Note: the PDK is modified. The flow below ran on ASAP7 with modified .lib files, in which the cells' delays, pin capacitances and power were randomly rescaled. The results are therefore not those of the original ASAP7. The other PDK files (.lef, .gds, wire RC) are unchanged.

File: src/rtl/ticket_store_ram.sv
// ticket_store_ram: slot-based ticket record store with id assignment, by-id access and by-index lookup.
// Optional build macro TICKET_STORE_FULL_EN adds w_ram_ticket_full_o and fast-fails new when full.
module ticket_store_ram #(
    parameter int unsigned DEPTH = 16,
    parameter int unsigned DW    = 65
) (
    input  logic          clk,
    input  logic          rst_n,
    input  logic [2:0]    r_ram_ticket_operation_i,
    input  logic [31:0]   r_ram_ticket_index_i,
    input  logic [5:0]    r_ram_ticket_id_i,
    input  logic [DW-1:0] r_ram_ticket_data_i,
    output logic          w_ram_ticket_over_o,
    output logic          w_ram_ticket_wrong_o,
    output logic [31:0]   w_ram_ticket_num_o,
    output logic [5:0]    w_ram_ticket_id_o,
    output logic [DW-1:0] w_ram_ticket_data_o
`ifdef TICKET_STORE_FULL_EN
    ,
    output logic          w_ram_ticket_full_o
`endif
);
    localparam int unsigned IDW = 6;
    localparam int unsigned PW  = DW - IDW;
    localparam int unsigned AW  = $clog2(DEPTH);

    localparam logic [2:0] OP_IDLE     = 3'b000;
    localparam logic [2:0] OP_NEW      = 3'b001;
    localparam logic [2:0] OP_READ_ID  = 3'b010;
    localparam logic [2:0] OP_CHANGE   = 3'b011;
    localparam logic [2:0] OP_DELETE   = 3'b100;
    localparam logic [2:0] OP_READ_IDX = 3'b101;
    localparam logic [2:0] OP_CLEAR    = 3'b111;

    typedef enum logic [2:0] {S_IDLE, S_SCAN, S_DIRECT, S_CLEAR, S_DONE} state_t;

    state_t              r_state;
    logic [2:0]          r_op;
    logic [31:0]         r_index;
    logic [IDW-1:0]      r_id;
    logic [PW-1:0]       r_data;
    logic [AW-1:0]       r_ptr;
    logic [31:0]         r_cnt;
    logic [DEPTH-1:0]    r_valid;
    logic [DW-1:0]       r_mem [DEPTH];
    logic                r_over;
    logic                r_wrong;
    logic [31:0]         r_num;
    logic [IDW-1:0]      r_id_o;
    logic [DW-1:0]       r_data_o;

    logic [AW-1:0]       w_id_slot;
    logic                w_id_ok;
    logic                w_last;
    logic                w_idx_hit;
    logic [31:0]         w_num_nxt;
    logic                w_wr_en;
    logic [AW-1:0]       w_wr_addr;
    logic [DW-1:0]       w_wr_data;
    logic                w_unused_id_bits;

    // Incoming id bits are always replaced by the store, so they are never consumed.
    assign w_unused_id_bits = ^r_ram_ticket_data_i[DW-1:PW];

    assign w_id_slot = AW'(r_id - IDW'(1));
    assign w_id_ok   = (r_id != '0) && (r_id <= IDW'(DEPTH)) && r_valid[w_id_slot];
    assign w_last    = (r_ptr == AW'(DEPTH - 1));
    assign w_idx_hit = r_valid[r_ptr] && ((r_cnt + 32'd1) == r_index);

    // Live count and record write port follow the state being executed this cycle.
    always_comb begin
        w_num_nxt = r_num;
        w_wr_en   = 1'b0;
        w_wr_addr = r_ptr;
        w_wr_data = {IDW'(r_ptr) + IDW'(1), r_data};
        case (r_state)
            S_DIRECT: begin
                if (r_op == OP_DELETE && w_id_ok) begin
                    w_num_nxt = r_num - 32'd1;
                end
                if (r_op == OP_CHANGE && w_id_ok) begin
                    w_wr_en   = 1'b1;
                    w_wr_addr = w_id_slot;
                    w_wr_data = {r_mem[w_id_slot][DW-1:PW], r_data};
                end
            end
            S_SCAN: begin
                if (r_op == OP_NEW && !r_valid[r_ptr]) begin
                    w_num_nxt = r_num + 32'd1;
                    w_wr_en   = 1'b1;
                end
            end
            S_CLEAR: begin
                if (w_last) begin
                    w_num_nxt = '0;
                end else if (r_valid[r_ptr]) begin
                    w_num_nxt = r_num - 32'd1;
                end
            end
            default: ;
        endcase
    end

    always_ff @(posedge clk) begin
        if (w_wr_en) begin
            r_mem[w_wr_addr] <= w_wr_data;
        end
    end

    always_ff @(posedge clk or negedge rst_n) begin
        if (!rst_n) begin
            r_state  <= S_IDLE;
            r_op     <= OP_IDLE;
            r_index  <= '0;
            r_id     <= '0;
            r_data   <= '0;
            r_ptr    <= '0;
            r_cnt    <= '0;
            r_valid  <= '0;
            r_over   <= 1'b0;
            r_wrong  <= 1'b0;
            r_num    <= '0;
            r_id_o   <= '0;
            r_data_o <= '0;
        end else begin
            r_num <= w_num_nxt;
            case (r_state)
                S_IDLE: begin
                    if (r_ram_ticket_operation_i != OP_IDLE) begin
                        r_op    <= r_ram_ticket_operation_i;
                        r_index <= r_ram_ticket_index_i;
                        r_id    <= r_ram_ticket_id_i;
                        r_data  <= r_ram_ticket_data_i[PW-1:0];
                        r_ptr   <= '0;
                        r_cnt   <= '0;
                        case (r_ram_ticket_operation_i)
`ifdef TICKET_STORE_FULL_EN
                            OP_NEW:      r_state <= (r_num == 32'(DEPTH)) ? S_DIRECT : S_SCAN;
`else
                            OP_NEW:      r_state <= S_SCAN;
`endif
                            OP_READ_IDX: r_state <= (r_ram_ticket_index_i == '0 ||
                                                     r_ram_ticket_index_i > r_num) ? S_DIRECT : S_SCAN;
                            OP_CLEAR:    r_state <= S_CLEAR;
                            default:     r_state <= S_DIRECT;
                        endcase
                    end
                end
                // Single-cycle ops; anything not listed here (reserved, bad index, full new) fails.
                S_DIRECT: begin
                    r_state <= S_DONE;
                    r_over  <= 1'b1;
                    r_wrong <= 1'b1;
                    if (w_id_ok) begin
                        case (r_op)
                            OP_READ_ID: begin
                                r_wrong  <= 1'b0;
                                r_data_o <= r_mem[w_id_slot];
                            end
                            OP_CHANGE: r_wrong <= 1'b0;
                            OP_DELETE: begin
                                r_wrong            <= 1'b0;
                                r_valid[w_id_slot] <= 1'b0;
                            end
                            default: ;
                        endcase
                    end
                end
                S_SCAN: begin
                    if (r_op == OP_NEW ? !r_valid[r_ptr] : w_idx_hit) begin
                        r_state <= S_DONE;
                        r_over  <= 1'b1;
                        r_wrong <= 1'b0;
                        r_id_o  <= IDW'(r_ptr) + IDW'(1);
                        if (r_op == OP_NEW) begin
                            r_valid[r_ptr] <= 1'b1;
                        end else begin
                            r_data_o <= r_mem[r_ptr];
                        end
                    end else if (w_last) begin
                        r_state <= S_DONE;
                        r_over  <= 1'b1;
                        r_wrong <= 1'b1;
                    end else begin
                        r_ptr <= r_ptr + AW'(1);
                        if (r_valid[r_ptr]) begin
                            r_cnt <= r_cnt + 32'd1;
                        end
                    end
                end
                S_CLEAR: begin
                    r_valid[r_ptr] <= 1'b0;
                    if (w_last) begin
                        r_state <= S_DONE;
                        r_over  <= 1'b1;
                        r_wrong <= 1'b0;
                    end else begin
                        r_ptr <= r_ptr + AW'(1);
                    end
                end
                S_DONE: begin
                    if (r_ram_ticket_operation_i == OP_IDLE) begin
                        r_over  <= 1'b0;
                        r_wrong <= 1'b0;
                        r_state <= S_IDLE;
                    end
                end
                default: r_state <= S_IDLE;
            endcase
        end
    end

`ifdef TICKET_STORE_FULL_EN
    logic r_full;

    always_ff @(posedge clk or negedge rst_n) begin
        if (!rst_n) begin
            r_full <= 1'b0;
        end else begin
            r_full <= (w_num_nxt == 32'(DEPTH));
        end
    end

    assign w_ram_ticket_full_o = r_full;
`endif

    assign w_ram_ticket_over_o  = r_over;
    assign w_ram_ticket_wrong_o = r_wrong;
    assign w_ram_ticket_num_o   = r_num;
    assign w_ram_ticket_id_o    = r_id_o;
    assign w_ram_ticket_data_o  = r_data_o;

endmodule

File: config.mk
export PLATFORM = asap7
export DESIGN_NAME = ticket_store_ram
export DESIGN_NICKNAME = d
export VERILOG_FILES = /design/src/rtl/ticket_store_ram.sv
export SDC_FILE = /design/constraint.sdc
export NUM_CORES = 2
export LEC_CHECK = 0
export BUFFER_PORTS_ARGS = -buffer_cell BUFx2_ASAP7_75t_R
export CORE_MARGIN = 1.2
export CORE_UTILIZATION = 44
export CORNER = TC
export DETAILED_ROUTE_END_ITERATION = 16
export GPL_TIMING_DRIVEN = 0
export MAX_ROUTING_LAYER = M5
export SLEW_MARGIN = 15
export SYNTH_ARGS = -nofsm -noshare
export SYNTH_HDL_FRONTEND = slang
export SYNTH_SLANG_ARGS = --single-unit
export TC_NLDM_LIB_FILES = /design/modified/asap7sc7p5t_AO_RVT_TT_nldm_211120.lib /design/modified/asap7sc7p5t_INVBUF_RVT_TT_nldm_220122.lib /design/modified/asap7sc7p5t_OA_RVT_TT_nldm_211120.lib /design/modified/asap7sc7p5t_SIMPLE_RVT_TT_nldm_211120.lib /design/modified/asap7sc7p5t_SEQ_RVT_TT_nldm_220123.lib
File: constraint.sdc
# times in ps, capacitances in fF
create_clock -name clk -period 500 [get_ports clk]
set_input_delay 50 -clock clk [delete_from_list [all_inputs] [get_ports clk]]
set_output_delay 50 -clock clk [all_outputs]
set_load 1 [all_outputs]
File: asap7_excerpts/config.mk
# From asap7/config.mk (excerpt)
# A value set with ?= is a default, which the design's own settings replace.
export DONT_USE_CELLS          = *x1p*_ASAP7* *xp*_ASAP7*
export DONT_USE_CELLS          += SDF* ICG*
export IO_PLACER_H             ?= M4
export IO_PLACER_V             ?= M5
export PLACE_DENSITY ?= 0.60
export MIN_ROUTING_LAYER       ?= M2
export MIN_CLK_ROUTING_LAYER   ?= M4
export MAX_ROUTING_LAYER       ?= M7
File: asap7_excerpts/tech.lef
# From asap7/lef/asap7_tech_1x_201209.lef (excerpt)
LAYER M1
  TYPE ROUTING ;
  DIRECTION VERTICAL ;
  PITCH 0.036 ;
  WIDTH 0.018 ;
END M1
LAYER M2
  TYPE ROUTING ;
  DIRECTION HORIZONTAL ;
  WIDTH 0.018 ;
  PITCH 0.045 0.036 ;
END M2
LAYER M3
  TYPE ROUTING ;
  DIRECTION VERTICAL ;
  PITCH 0.036 ;
  WIDTH 0.018 ;
END M3
LAYER M4
  TYPE ROUTING ;
  DIRECTION HORIZONTAL ;
  PITCH 0.048 ;
  WIDTH 0.024 ;
END M4
LAYER M5
  TYPE ROUTING ;
  DIRECTION VERTICAL ;
  PITCH 0.048 ;
  WIDTH 0.024 ;
END M5
LAYER M6
  TYPE ROUTING ;
  DIRECTION HORIZONTAL ;
  PITCH 0.064 ;
  WIDTH 0.032 ;
END M6
LAYER M7
  TYPE ROUTING ;
  DIRECTION VERTICAL ;
  PITCH 0.064 ;
  WIDTH 0.032 ;
  TYPE ROUTING ;
  DIRECTION VERTICAL ;
END M7
# From asap7/lef/asap7sc7p5t_28_R_1x_220121a.lef (excerpt)
SITE asap7sc7p5t
  CLASS CORE ;
  SIZE 0.054 BY 0.270 ;
END asap7sc7p5t
File: asap7_excerpts/setRC.tcl
# From asap7/setRC.tcl (excerpt)
# Resistance in kohm and capacitance in fF, per um of wire. Final timing uses extracted values instead.
set_layer_rc -layer M2 -resistance 4.62311E-02 -capacitance 1.84542E-01
set_layer_rc -layer M3 -resistance 3.63251E-02 -capacitance 1.53955E-01
set_layer_rc -layer M4 -resistance 2.03083E-02 -capacitance 1.89434E-01
set_layer_rc -layer M5 -resistance 1.93005E-02 -capacitance 1.71593E-01
set_layer_rc -layer M6 -resistance 1.18619E-02 -capacitance 1.76146E-01
set_layer_rc -layer M7 -resistance 1.25311E-02 -capacitance 1.47030E-01
set_wire_rc -signal -resistance 3.23151E-02 -capacitance 1.73323E-01
set_wire_rc -clock -resistance 5.13971E-02 -capacitance 1.44549E-01
File: asap7_excerpts/modified/cells.lib
/* Modified .lib (not the original ASAP7 values) */
/* An excerpt, not the whole library; the values are the modified ones that the flow read. Cells:
   for some kinds of gate, the type with the most instances after synthesis. It also covers part of
   the worst setup path after synthesis. Delay tables are given for some arcs of that path, cut to
   the rows and columns near its slews and loads. The other tables are samples, cut to their first
   index points. All files have the units and conditions of the first. Other cells, attributes and
   tables are omitted. */
/* /design/modified/asap7sc7p5t_AO_RVT_TT_nldm_211120.lib (modified) */
library (asap7sc7p5t_AO_RVT_TT_nldm_211120) {
  delay_model : table_lookup;
  capacitive_load_unit (1,ff);
  leakage_power_unit : "1pW";
  time_unit : "1ps";
  voltage_unit : "1V";
  nom_voltage : 0.7;
  lu_table_template (delay_template_7x7_x1) {
    variable_1 : input_net_transition;
    variable_2 : total_output_net_capacitance;
  }
  power_lut_template (power_template_7x7_x1) {
    variable_1 : input_transition_time;
    variable_2 : total_output_net_capacitance;
  }
  cell (AOI21x1_ASAP7_75t_R) {
    area : 0.11664;
    leakage_power () {
      value : 269.153;
    }
    pin (Y) {
      direction : output;
      function : "(!A1 * !B) + (!A2 * !B)";
      timing () {
        related_pin : "A2";
        timing_sense : negative_unate;
        timing_type : combinational;
        cell_rise (delay_template_7x7_x1) {
          index_1 ("5, 10, 20, 40");
          index_2 ("0.36, 0.72");
          values ( \
            "7.58199, 8.81792", \
            "8.7763, 9.99724", \
            "10.7234, 12.14", \
            "13.4799, 15.2017" \
          );
        }
      }
      internal_power () {
        related_pin : "B";
        when : "(!A1 * !A2)";
        rise_power (power_template_7x7_x1) {
          index_1 ("5, 10");
          index_2 ("0.36, 0.72");
          values ( \
            "0.375412, 0.381254", \
            "0.36691, 0.374175" \
          );
        }
      }
    }
    pin (A1) {
      direction : input;
      capacitance : 1.13477;
    }
    pin (A2) {
      direction : input;
      capacitance : 0.982555;
    }
    pin (B) {
      direction : input;
      capacitance : 1.15706;
    }
  }
}
/* /design/modified/asap7sc7p5t_INVBUF_RVT_TT_nldm_220122.lib (modified) */
library (asap7sc7p5t_INVBUF_RVT_TT_nldm_211120) {
  lu_table_template (delay_template_7x7_x1) {
    variable_1 : input_net_transition;
    variable_2 : total_output_net_capacitance;
  }
  cell (BUFx12f_ASAP7_75t_R) {
    area : 0.26244;
    pin (Y) {
      direction : output;
      function : "A";
      timing () {
        related_pin : "A";
        timing_sense : positive_unate;
        timing_type : combinational;
        cell_fall (delay_template_7x7_x1) {
          index_1 ("20, 40");
          index_2 ("5.76, 11.52, 23.04");
          values ( \
            "18.3791, 20.3836, 23.7238", \
            "23.4505, 25.5212, 28.9536" \
          );
        }
      }
    }
    pin (A) {
      direction : input;
      capacitance : 1.73373;
    }
  }
  cell (BUFx2_ASAP7_75t_R) {
    area : 0.0729;
    leakage_power () {
      value : 246.931;
    }
    pin (Y) {
      direction : output;
      function : "A";
    }
    pin (A) {
      direction : input;
      capacitance : 0.395366;
    }
  }
  cell (INVx1_ASAP7_75t_R) {
    area : 0.04374;
    leakage_power () {
      value : 117.665;
    }
    pin (Y) {
      direction : output;
      function : "!A";
      timing () {
        related_pin : "A";
        timing_sense : negative_unate;
        timing_type : combinational;
        cell_rise (delay_template_7x7_x1) {
          index_1 ("5, 10");
          index_2 ("0.72, 1.44, 2.88");
          values ( \
            "9.53187, 13.5809, 21.4942", \
            "12.0051, 16.0299, 23.8918" \
          );
        }
      }
    }
    pin (A) {
      direction : input;
      capacitance : 0.669522;
    }
  }
}
/* /design/modified/asap7sc7p5t_OA_RVT_TT_nldm_211120.lib (modified) */
library (asap7sc7p5t_OA_RVT_TT_nldm_211120) {
  lu_table_template (delay_template_7x7_x1) {
    variable_1 : input_net_transition;
    variable_2 : total_output_net_capacitance;
  }
  power_lut_template (power_template_7x7_x1) {
    variable_1 : input_transition_time;
    variable_2 : total_output_net_capacitance;
  }
  cell (OA211x2_ASAP7_75t_R) {
    area : 0.11664;
    leakage_power () {
      value : 416.713;
    }
    pin (Y) {
      direction : output;
      function : "(A1 * B * C) + (A2 * B * C)";
      timing () {
        related_pin : "A1";
        timing_sense : positive_unate;
        timing_type : combinational;
        cell_rise (delay_template_7x7_x1) {
          index_1 ("5, 10");
          index_2 ("1.44, 2.88");
          values ( \
            "20.8394, 24.1558", \
            "21.9555, 25.2762" \
          );
        }
      }
      internal_power () {
        related_pin : "C";
        when : "(!A1 * A2 * B)";
        rise_power (power_template_7x7_x1) {
          index_1 ("5, 10, 20");
          index_2 ("1.44, 2.88");
          values ( \
            "0.235362, 0.243093", \
            "0.232897, 0.240802", \
            "0.231141, 0.23844" \
          );
        }
      }
    }
    pin (A1) {
      direction : input;
      capacitance : 0.53202;
    }
    pin (A2) {
      direction : input;
      capacitance : 0.56343;
    }
    pin (B) {
      direction : input;
      capacitance : 0.429255;
    }
    pin (C) {
      direction : input;
      capacitance : 0.440855;
    }
  }
}
/* /design/modified/asap7sc7p5t_SIMPLE_RVT_TT_nldm_211120.lib (modified) */
library (asap7sc7p5t_SIMPLE_RVT_TT_nldm_211120) {
  lu_table_template (delay_template_7x7_x1) {
    variable_1 : input_net_transition;
    variable_2 : total_output_net_capacitance;
  }
  cell (AND3x1_ASAP7_75t_R) {
    area : 0.08748;
    leakage_power () {
      value : 242.832;
    }
    pin (Y) {
      direction : output;
      function : "(A * B * C)";
      timing () {
        related_pin : "A";
        timing_sense : positive_unate;
        timing_type : combinational;
        cell_rise (delay_template_7x7_x1) {
          index_1 ("5, 10");
          index_2 ("0.72, 1.44, 2.88");
          values ( \
            "18.3987, 21.5759, 27.0095", \
            "19.4872, 22.7041, 28.0753" \
          );
        }
      }
    }
    pin (A) {
      direction : input;
      capacitance : 0.566165;
    }
    pin (B) {
      direction : input;
      capacitance : 0.530894;
    }
    pin (C) {
      direction : input;
      capacitance : 0.530198;
    }
  }
  cell (MAJx2_ASAP7_75t_R) {
    area : 0.13122;
    leakage_power () {
      value : 261.533;
    }
    pin (Y) {
      direction : output;
      function : "(A * B) + (A * C) + (B * C)";
      timing () {
        related_pin : "A";
        timing_sense : positive_unate;
        timing_type : combinational;
        cell_rise (delay_template_7x7_x1) {
          index_1 ("5, 10");
          index_2 ("1.44, 2.88");
          values ( \
            "27.9123, 32.8653", \
            "29.8124, 34.7555" \
          );
        }
      }
    }
    pin (A) {
      direction : input;
      capacitance : 0.579689;
    }
    pin (B) {
      direction : input;
      capacitance : 1.09388;
    }
    pin (C) {
      direction : input;
      capacitance : 0.93024;
    }
  }
  cell (NAND2x1_ASAP7_75t_R) {
    area : 0.08748;
    leakage_power () {
      value : 176.085;
    }
    pin (Y) {
      direction : output;
      function : "(!A) + (!B)";
      timing () {
        related_pin : "A";
        timing_sense : negative_unate;
        timing_type : combinational;
        cell_rise (delay_template_7x7_x1) {
          index_1 ("5, 10, 20");
          index_2 ("0.72, 1.44");
          values ( \
            "10.4809, 13.4747", \
            "12.2134, 15.3055", \
            "15.9082, 18.942" \
          );
        }
      }
    }
    pin (A) {
      direction : input;
      capacitance : 0.980281;
    }
    pin (B) {
      direction : input;
      capacitance : 0.980428;
    }
  }
  cell (NOR2x1_ASAP7_75t_R) {
    area : 0.08748;
    leakage_power () {
      value : 141.969;
    }
    pin (Y) {
      direction : output;
      function : "(!A * !B)";
      timing () {
        related_pin : "A";
        timing_sense : negative_unate;
        timing_type : combinational;
        cell_rise (delay_template_7x7_x1) {
          index_1 ("5, 10, 20");
          index_2 ("0.72, 1.44");
          values ( \
            "10.6356, 13.8507", \
            "12.3586, 15.5991", \
            "15.0944, 18.7002" \
          );
        }
      }
    }
    pin (A) {
      direction : input;
      capacitance : 0.991346;
    }
    pin (B) {
      direction : input;
      capacitance : 1.00701;
    }
  }
  cell (OR3x1_ASAP7_75t_R) {
    area : 0.08748;
    leakage_power () {
      value : 277.59;
    }
    pin (Y) {
      direction : output;
      function : "(A) + (B) + (C)";
    }
    pin (A) {
      direction : input;
      capacitance : 0.656575;
    }
    pin (B) {
      direction : input;
      capacitance : 0.613899;
    }
    pin (C) {
      direction : input;
      capacitance : 0.614216;
    }
  }
  cell (OR4x1_ASAP7_75t_R) {
    area : 0.10206;
    pin (Y) {
      direction : output;
      function : "(A) + (B) + (C) + (D)";
      timing () {
        related_pin : "D";
        timing_sense : positive_unate;
        timing_type : combinational;
        cell_fall (delay_template_7x7_x1) {
          index_1 ("10, 20");
          index_2 ("2.88, 5.76, 11.52");
          values ( \
            "54.625, 67.1141, 89.3819", \
            "56.7546, 69.2358, 91.5074" \
          );
        }
      }
    }
    pin (A) {
      direction : input;
      capacitance : 0.661754;
    }
    pin (B) {
      direction : input;
      capacitance : 0.612559;
    }
    pin (C) {
      direction : input;
      capacitance : 0.608032;
    }
    pin (D) {
      direction : input;
      capacitance : 0.629628;
    }
  }
  cell (TIEHIx1_ASAP7_75t_R) {
    area : 0.04374;
    leakage_power () {
      value : 1.13111;
    }
    pin (H) {
      direction : output;
      function : "1";
    }
  }
  cell (XNOR2x2_ASAP7_75t_R) {
    area : 0.16038;
    leakage_power () {
      value : 359.536;
    }
    pin (Y) {
      direction : output;
      function : "(A * B) + (!A * !B)";
      timing () {
        related_pin : "A";
        timing_sense : positive_unate;
        timing_type : combinational;
        when : "B";
        cell_rise (delay_template_7x7_x1) {
          index_1 ("5, 10, 20");
          index_2 ("1.44, 2.88, 5.76");
          values ( \
            "21.2269, 24.8092, 30.9613", \
            "22.3461, 25.928, 32.0812", \
            "24.5253, 28.0953, 34.2257" \
          );
        }
      }
    }
    pin (A) {
      direction : input;
      capacitance : 1.00183;
    }
    pin (B) {
      direction : input;
      capacitance : 0.968558;
    }
  }
}
/* /design/modified/asap7sc7p5t_SEQ_RVT_TT_nldm_220123.lib (modified) */
library (asap7sc7p5t_SEQ_RVT_TT_nldm_220123) {
  lu_table_template (delay_template_7x7) {
    variable_1 : input_net_transition;
    variable_2 : total_output_net_capacitance;
  }
  power_lut_template (passive_power_template_7x1) {
    variable_1 : input_transition_time;
  }
  cell (DFFASRHQNx1_ASAP7_75t_R) {
    area : 0.37908;
    pin (QN) {
      direction : output;
      function : "IQN";
      timing () {
        related_pin : "CLK";
        timing_sense : non_unate;
        timing_type : rising_edge;
        cell_fall (delay_template_7x7) {
          index_1 ("5, 10");
          index_2 ("1.44, 2.88");
          values ( \
            "49.9944, 57.8058", \
            "51.4778, 59.293" \
          );
        }
      }
    }
    pin (CLK) {
      direction : input;
      capacitance : 0.449012;
    }
    pin (D) {
      direction : input;
      capacitance : 0.544829;
    }
    pin (RESETN) {
      direction : input;
      capacitance : 0.717596;
    }
    pin (SETN) {
      direction : input;
      capacitance : 1.04707;
    }
    ff (IQN,IQNN) {
      clear : "!SETN";
      clocked_on : "CLK";
      next_state : "!D";
      preset : "!RESETN";
    }
  }
  cell (DFFHQNx1_ASAP7_75t_R) {
    area : 0.2916;
    leakage_power () {
      value : 427.311;
    }
    pin (QN) {
      direction : output;
      function : "IQN";
    }
    pin (CLK) {
      direction : input;
      capacitance : 0.460494;
      internal_power () {
        when : "(!D * !QN)";
        fall_power (passive_power_template_7x1) {
          index_1 ("5, 10");
          values ( \
            "0.768942, 0.764343" \
          );
        }
      }
    }
    pin (D) {
      direction : input;
      capacitance : 0.542057;
    }
    ff (IQN,IQNN) {
      clocked_on : "CLK";
      next_state : "!D";
    }
  }
}
Results with the modified .lib:
== Yosys cells after proc, flatten, opt, wreduce, memory -nomap -nowiden ==
Memories as Yosys holds them, arrays and structs flattened.
Cells that the tools add are included.

* Add/subtract/negate cells: 6
* Order comparisons: 6
* Eq/ne operators: 29
* Mux-type cells: 59
* Bitwise gates (word level): 5
* Reduce and logical (&&, ||, !) cells: 31

{| class="wikitable"
|+ Operators by type and width
! kind !! number
|-
| 65-bit two-way mux || 6
|-
| 32-bit two-way mux || 8
|-
| 65-bit case mux with 2 select lines || 1
|-
| 32-bit case mux with 3 select lines || 1
|-
| 32-bit by 1-bit adder with 32-bit output, second input constant || 2
|-
| 16-bit two-way mux || 4
|-
| 32-bit case mux with 2 select lines || 1
|-
| 16-bit case mux with 3 select lines || 1
|-
| 16-bit bitwise AND || 2
|-
| 32-bit equality test || 1
|-
| 32-bit greater-than comparator || 1
|-
| 32-bit zero test || 1
|-
| 16-bit inverter || 2
|-
| 32-bit by 1-bit subtractor with 32-bit output, second input constant || 1
|-
| 2-bit != test, second input constant || 14
|-
| 4-bit two-way mux || 5
|-
| 1-bit two-way mux || 17
|-
| 16-bit OR || 1
|-
| 3-bit case mux with 5 select lines || 1
|-
| 5-bit AND reduction || 3
|-
| 3-bit by 2-bit equality test with 1-bit output, second input constant || 4
|-
| 3-bit equality test, second input constant || 4
|-
| 3-bit two-way mux || 4
|-
| 4-bit case mux with 3 select lines || 1
|-
| other kinds (27) || 50
|}

* Register bits after elaboration: 260
* Bits in writable memories: 1040
* Bits of input ports: 108
* Output and inout bits: 105
* Logic and storage cells: 150
* Memories kept: 1

{| class="wikitable"
|+ Memories
! memory !! depth !! width !! read ports !! clocked after memory_dff !! wr ports !! line !! source
|-
| r_mem || 16 || 65 || 2 || 0 || 1 || 45 || <nowiki>logic [DW-1:0] r_mem [DEPTH];</nowiki>
|}

== Longest topological paths before layout ==
* Word-level depth: 10
* Gate-level depth with buffers: 16
* Gate-level depth less buffers: 10

== Worst setup path after synthesis ==
Ideal clock, no wire load.

* Path type: reg2reg
* Start point: reg r_num[3] (netlist: w_ram_ticket_num_o[3])
* End point: reg r_num[29] (netlist: w_ram_ticket_num_o[29])
* Setup time: 15.9 ps
* Data arrival time: 513.5 ps
* Required time: 484.1 ps
* Slack: -29.5 ps
* Stages on the path, launching flop included: 12
* Buffers on the path: 1
* Clock period less this slack: 529.5 ps
* Path through: DFFASRHQNx1 > BUFx12f > OR4x2 > OR5x2 > OR5x2 > OR4x2 > OR2x6 > OR4x1 > OR3x1 > AOI21x1 > AO21x1 > AO21x2

* Longest elaborated chain between the ends: 4
* Elaborated cells between the ends (all ways): 7
* Those cells by class: add/sub (2); mux (5)

{| class="wikitable"
|+ RTL lines
! what !! line !! source
|-
| start: declaration || 48 || <nowiki>logic [31:0] r_num;</nowiki>
|-
| start signal: assignment || 126 || <nowiki>r_num <= w_num_nxt;</nowiki>
|-
| 32-bit by 1-bit subtractor with 32-bit output || 79, 97 ||
|-
| 32-bit two-way mux || 96 || <nowiki>end else if (r_valid[r_ptr]) begin</nowiki>
|-
| 32-bit two-way mux || 94 || <nowiki>if (w_last) begin</nowiki>
|-
| 32-bit case mux with 3 select lines * || 76 || <nowiki>case (r_state)</nowiki>
|}

Every way passes the cells marked *; elsewhere a longest branch is shown, timed or not. The select of a mux whose other input is x is not followed.
A chain may end at the register's enable or synchronous reset.

== Worst setup path after layout ==
Ends and elaborated chain as after synthesis.

== Use of the excerpt's cells after synthesis ==
{| class="wikitable"
|+ Cells by type
! cell type !! number !! area (µm²)
|-
| AND3x1 || 1057 || 92.466
|-
| BUFx2 || 1050 || 76.545
|-
| DFFHQNx1 || 1040 || 303.264
|-
| NAND2x1 || 948 || 82.931
|-
| OA211x2 || 810 || 94.478
|-
| AOI21x1 || 809 || 94.362
|-
| INVx1 || 686 || 30.006
|-
| OR3x1 || 318 || 27.819
|-
| NOR2x1 || 287 || 25.107
|-
| DFFASRHQNx1 || 259 || 98.182
|-
| OR4x1 || 38 || 3.878
|-
| XNOR2x2 || 37 || 5.934
|-
| MAJx2 || 10 || 1.312
|-
| BUFx12f || 1 || 0.262
|-
| TIEHIx1 || 1 || 0.044
|-
| types not in the excerpt (36) || 2080 || 214.763
|-
| all cells || 9431 || 1151.353
|}

== Cell delays on the worst setup path before layout ==
Ideal clock, no wire load.

* Path type: reg2reg
* Launch clock arrival: 0.0 ps

{| class="wikitable"
|+ Arc by arc
! cell type !! timing arc !! transitions !! input transition (ps) !! load (fF) !! arc delay (ps)
|-
| DFFASRHQNx1 || CLK->QN || rise->fall || 0.0 || 1.73 || 50.1
|-
| BUFx12f || A->Y || fall->fall || 25.7 || 6.48 || 20.1
|-
| OR4x2 || D->Y || fall->fall || 8.0 || 2.98 || 57.7
|-
| OR5x2 || C->Y || fall->fall || 26.0 || 3.47 || 72.8
|-
| OR5x2 || D->Y || fall->fall || 31.5 || 3.70 || 76.5
|-
| OR4x2 || C->Y || fall->fall || 32.4 || 3.34 || 63.4
|-
| OR2x6 || B->Y || fall->fall || 27.4 || 2.86 || 35.6
|-
| OR4x1 || D->Y || fall->fall || 13.0 || 3.21 || 56.7
|-
| OR3x1 || C->Y || fall->fall || 34.9 || 0.98 || 39.8
|-
| AOI21x1 || A2->Y || fall->rise || 15.9 || 0.58 || 10.7
|-
| AO21x1 || B->Y || rise->rise || 13.1 || 0.58 || 13.6
|-
| AO21x2 || A2->Y || rise->rise || 8.7 || 0.54 || 16.5
|}

* Data arrival time: 513.5 ps
* Required time: 484.1 ps
* Slack: -29.5 ps

Results with the modified .lib:
==> results.md <==
- Row cnt: about 190
- Cell Area, Synth: 0.00115 sq mm
- Slew HR: between 10% and 20%
- RePlAce Congestion: 0.771
- Synth unique cells: 51
- Initial Util: 44.4%
- Slowest-stage cell, CP: OR5x2
- Final ANT Viol Nets: 0
- Synth warn: 1
- Total power per unit cell area: about 18000 mW/mm^2
- Final setup fails: 74
- Xor/xnor share of the synthesized area: just over 1%
- Worst Setup End Kind: register
- Ranking of synthesized cells by area: DFFHQNx1, DFFASRHQNx1, OA211x2, AOI21x1, AND3x1
- Reg clk slew, reported paths: between 10 and 15 ps
- Clock latency on the worst-skew pair: ~91 ps
- CTS HTree Levels: 3
- Register area share after synthesis: 34.9%
- CTS max path bufs: 3
- Final Hold Viols: 0
- Post-route non-filler standard cell count: roughly 11k
- Net total in the final layout: 10.5k
- DR pass1 iterations: 6
- Mean Syn Cell Area: around 0.12 sq um
- First-pass GRT wire length: around 64000 microns
- Max_cap viols: 0
- CP Cell Sequence: BUFx12 > OR4x2 > OR5x2 > OR5x2 > OR4x2 > OR2x6 > OR4x1 > OR3x1 > AOI21x1 > AO21x1 > AO21x2
- Chip height: 53.6 microns
- Vias per cell: ~9.6
- Largest net degree at the start of global routing: between 80 and 90
- #FFs+latches synth: about 1.3k
- Drc violations: 0
- Place WS: -151 ps
- Vias in the first global route: around 84k
- Main combinational cell family by area after synthesis: compound AO/OA/AOI/OAI gates
- GRT Util Overall: between 20% and 30%
- Fmax: between 1.5 and 2 GHz
- Failing checks: negative setup slack
- CP Data Arrival Time: around 600 ps
- Routed Wire Length: approximately 48000 microns
- IO Port Bufs: between 200 and 250
- Final Max Tran Viols: 0
- Total power: ~23000 uW
- Clock root buffer: BUFx16f
- Worst-Margin Slew: roughly 280 ps
- Complex-gate fraction of the synthesized area: 30.6%
- Fraction of layout cells with a size suffix above 1: around a third
- # diodes: 0
- Iter 0 DRT Violations: ~2.8k
- Leak: ~2.6 uW
- Part of the cycle the worst path needs: 105%
- Hold slack: 14.0 ps
- Status: finished with violations
- Die area: about 0.0029 sq mm
- Area leader, netlist: DFFHQNx1
- WL/cell: between 4 and 5 microns
- Adder-cell share of the synthesized area: less than 1%
- Via count: roughly 110k
- Synth top area share: approximately a quarter
- Grt total ovfl: 0
- Area grow syn2layout: 11.7%
- Final worst slack: -25.8 ps
- DP HPWL: approximately 35000 microns
- Max VDD drop: slightly above 6 mV
- RSZ-0062 raised after global routing: true
- Fin crit period: 526 ps
- CORE AREA: between 0.002 and 0.003 sq mm
- Largest stage delay, worst path: ~76 ps
- CTS tree: built
- TritonCTS Sinks: 1299
- CTS buffer count: slightly below 100
- Crit path max fanout: 6
- Setup CP Type: register to register
- Required @ worst endpoint: roughly 570 ps
- Dpl cells: 10.5k
- Die Wd: around 54 microns
- # IOs: between 200 and 250
- Clock skew: roughly 14 ps
- Startpoint Class: register
- Mapped Cells: 9431
- Type of the worst min-delay path: input port to asynchronous set/reset pin
- Simple-gate portion of the synthesized area: about a quarter
[per-stage QoR]
| stage | utilization [%] | cell area [sq um] | setup TNS, ps |
|---|---|---|---|
| global placement | 46.0 | 1190 | -71184 |
| global route | 49.6 | 1290 | -1562 |
| finish | 49.6 | 1290 | -938 |
| CTS | 49.4 | 1280 | -1860 |
| floorplan | - | 1160 | -3.66 |
| detailed placement | 46.1 | 1200 | -60611 |
[cell usage after synthesis, drive strengths merged]
cell type,instances
OR3,318
OAI22,45
INV,686
TIELO,1
AND3,1057
NAND2,948
OA33,2
OR4,41
DFFASRHQN,259
OA21,298
XOR2,37
NOR3,3
AO211,1
OR5,16
AO32,30
OAI21,184
MAJ,10
AOI21,809
AO22,13
NOR2,287
AND5,12
OA31,1
OR2,144
AO21,782
AND2,234
NAND3,5
AO33,1
TIEHI,1
AND4,23
XNOR2,37
BUF,1091
OA211,810
AO221,78
AOI221,3
OA22,107
DFFHQN,1040
AOI22,17
[cells by family (layout without fill, tap and decap cells)]
family / count (synthesis) / count (layout)
AO/OA/AOI/OAI: 3181 / 3181
XOR/XNOR: 74 / 74
buffers and inverters: 1777 / 2531
adder cells (fa/ha/maj): 10 / 10
other: 2 / 260
AND/OR/NAND/NOR: 3088 / 3088
flip-flops: 1299 / 1299
[path summary, 6_finish.rpt]
check / endpoint / start / cells after the start / slack, ps
setup / recovery: w_ram_ticket_num_o[29] / w_ram_ticket_num_o[3] / 11 / -26
hold / removal: r_data[4] / rst_n / 4 / 14
setup reg to reg: w_ram_ticket_num_o[29] / w_ram_ticket_num_o[3] / 11 / -26
hold reg to reg: r_mem[10][7] / r_mem[10][7] / 1 / 45
max in group asynchronous: r_index[6] / rst_n / 5 / 285
min in group clk: r_index[20] / r_ram_ticket_index_i[20] / 4 / 16
[flip-flops by register name (all words and copies together) (netlist names), 3 cells and up]
| register | cells |
|---|---|
| r_valid | 16 |
| r_data | 59 |
| r_mem | 1040 |
| r_index | 32 |
| r_op | 3 |
| w_ram_ticket_id_o | 5 |
| r_cnt | 32 |
| w_ram_ticket_num_o | 32 |
| w_ram_ticket_data_o | 65 |
| r_ptr | 4 |
| r_id | 6 |
| r_state | 3 |
[cell usage in the layout (no fill, tap or decap), types with 158 or more instances in the layout]
| master | count |
|---|---|
| BUFx2 | 1415 |
| AND3x1 | 1055 |
| DFFHQNx1 | 1040 |
| NAND2x1 | 932 |
| OA211x2 | 810 |
| AOI21x1 | 809 |
| AO21x1 | 773 |
| INVx1 | 682 |
| OR3x1 | 316 |
| OA21x2 | 298 |
| NOR2x1 | 272 |
| DFFASRHQNx1 | 259 |
| TIEHIx1 | 259 |
| AND2x2 | 234 |
| OAI21x1 | 184 |
| BUFx3 | 158 |
[routing by layer]
| metal | track usage [%] | wire (microns) | part of all wire (%) |
|---|---|---|---|
| M2 | 44.2 | 16300 | 34 |
| M3 | 38.5 | 22400 | 47 |
| M4 | 6.82 | 7530 | 16 |
| M5 | 4.51 | 1910 | 4.0 |
| M6 | - | 0 | 0 |
| M7 | - | 0 | 0 |
[repair_timing]
| action | CTS | global route |
|---|---|---|
| endpoints found under the hold margin | 158 | 0 |
| gates cloned | 3 | 0 |
| endpoints found under the setup margin | 1128 | 656 |
| setup buffers | 47 | 49 |
| hold buffers | 274 | 0 |
| pin swaps | 38 | 41 |
| gates resized for setup | 221 | 44 |
[cell type report]
cell class / instances / area (sq um)
Tie cell: 260 / 11.4
Sequential cell: 1299 / 401
Inverter: 686 / 30.1
Timing Repair Buffer: 580 / 45.3
Tap cell: 566 / 16.5
Multi-Input combinational cell: 6353 / 641
Clock inverter: 42 / 4.42
Fill cell: 13822 / 1310
Clock buffer: 142 / 49.8
Buffer: 1081 / 85.9
[power breakdown]
| group | leakage [uW] | switching [uW] | internal [uW] |
|---|---|---|---|
| logic | 1.96 | 6150 | 6160 |
| registers | 0.491 | 406 | 5290 |
| clock network | 0.155 | 1250 | 3430 |
[critical path, delay by kind of cell (launching register included)]
family	cells	cell delay, ps
buffers and inverters	1	24
AO/OA/AOI/OAI	3	41
AND/OR/NAND/NOR	7	392
flip-flops	1	50
Note: power is estimated with default switching activity, not from simulation.
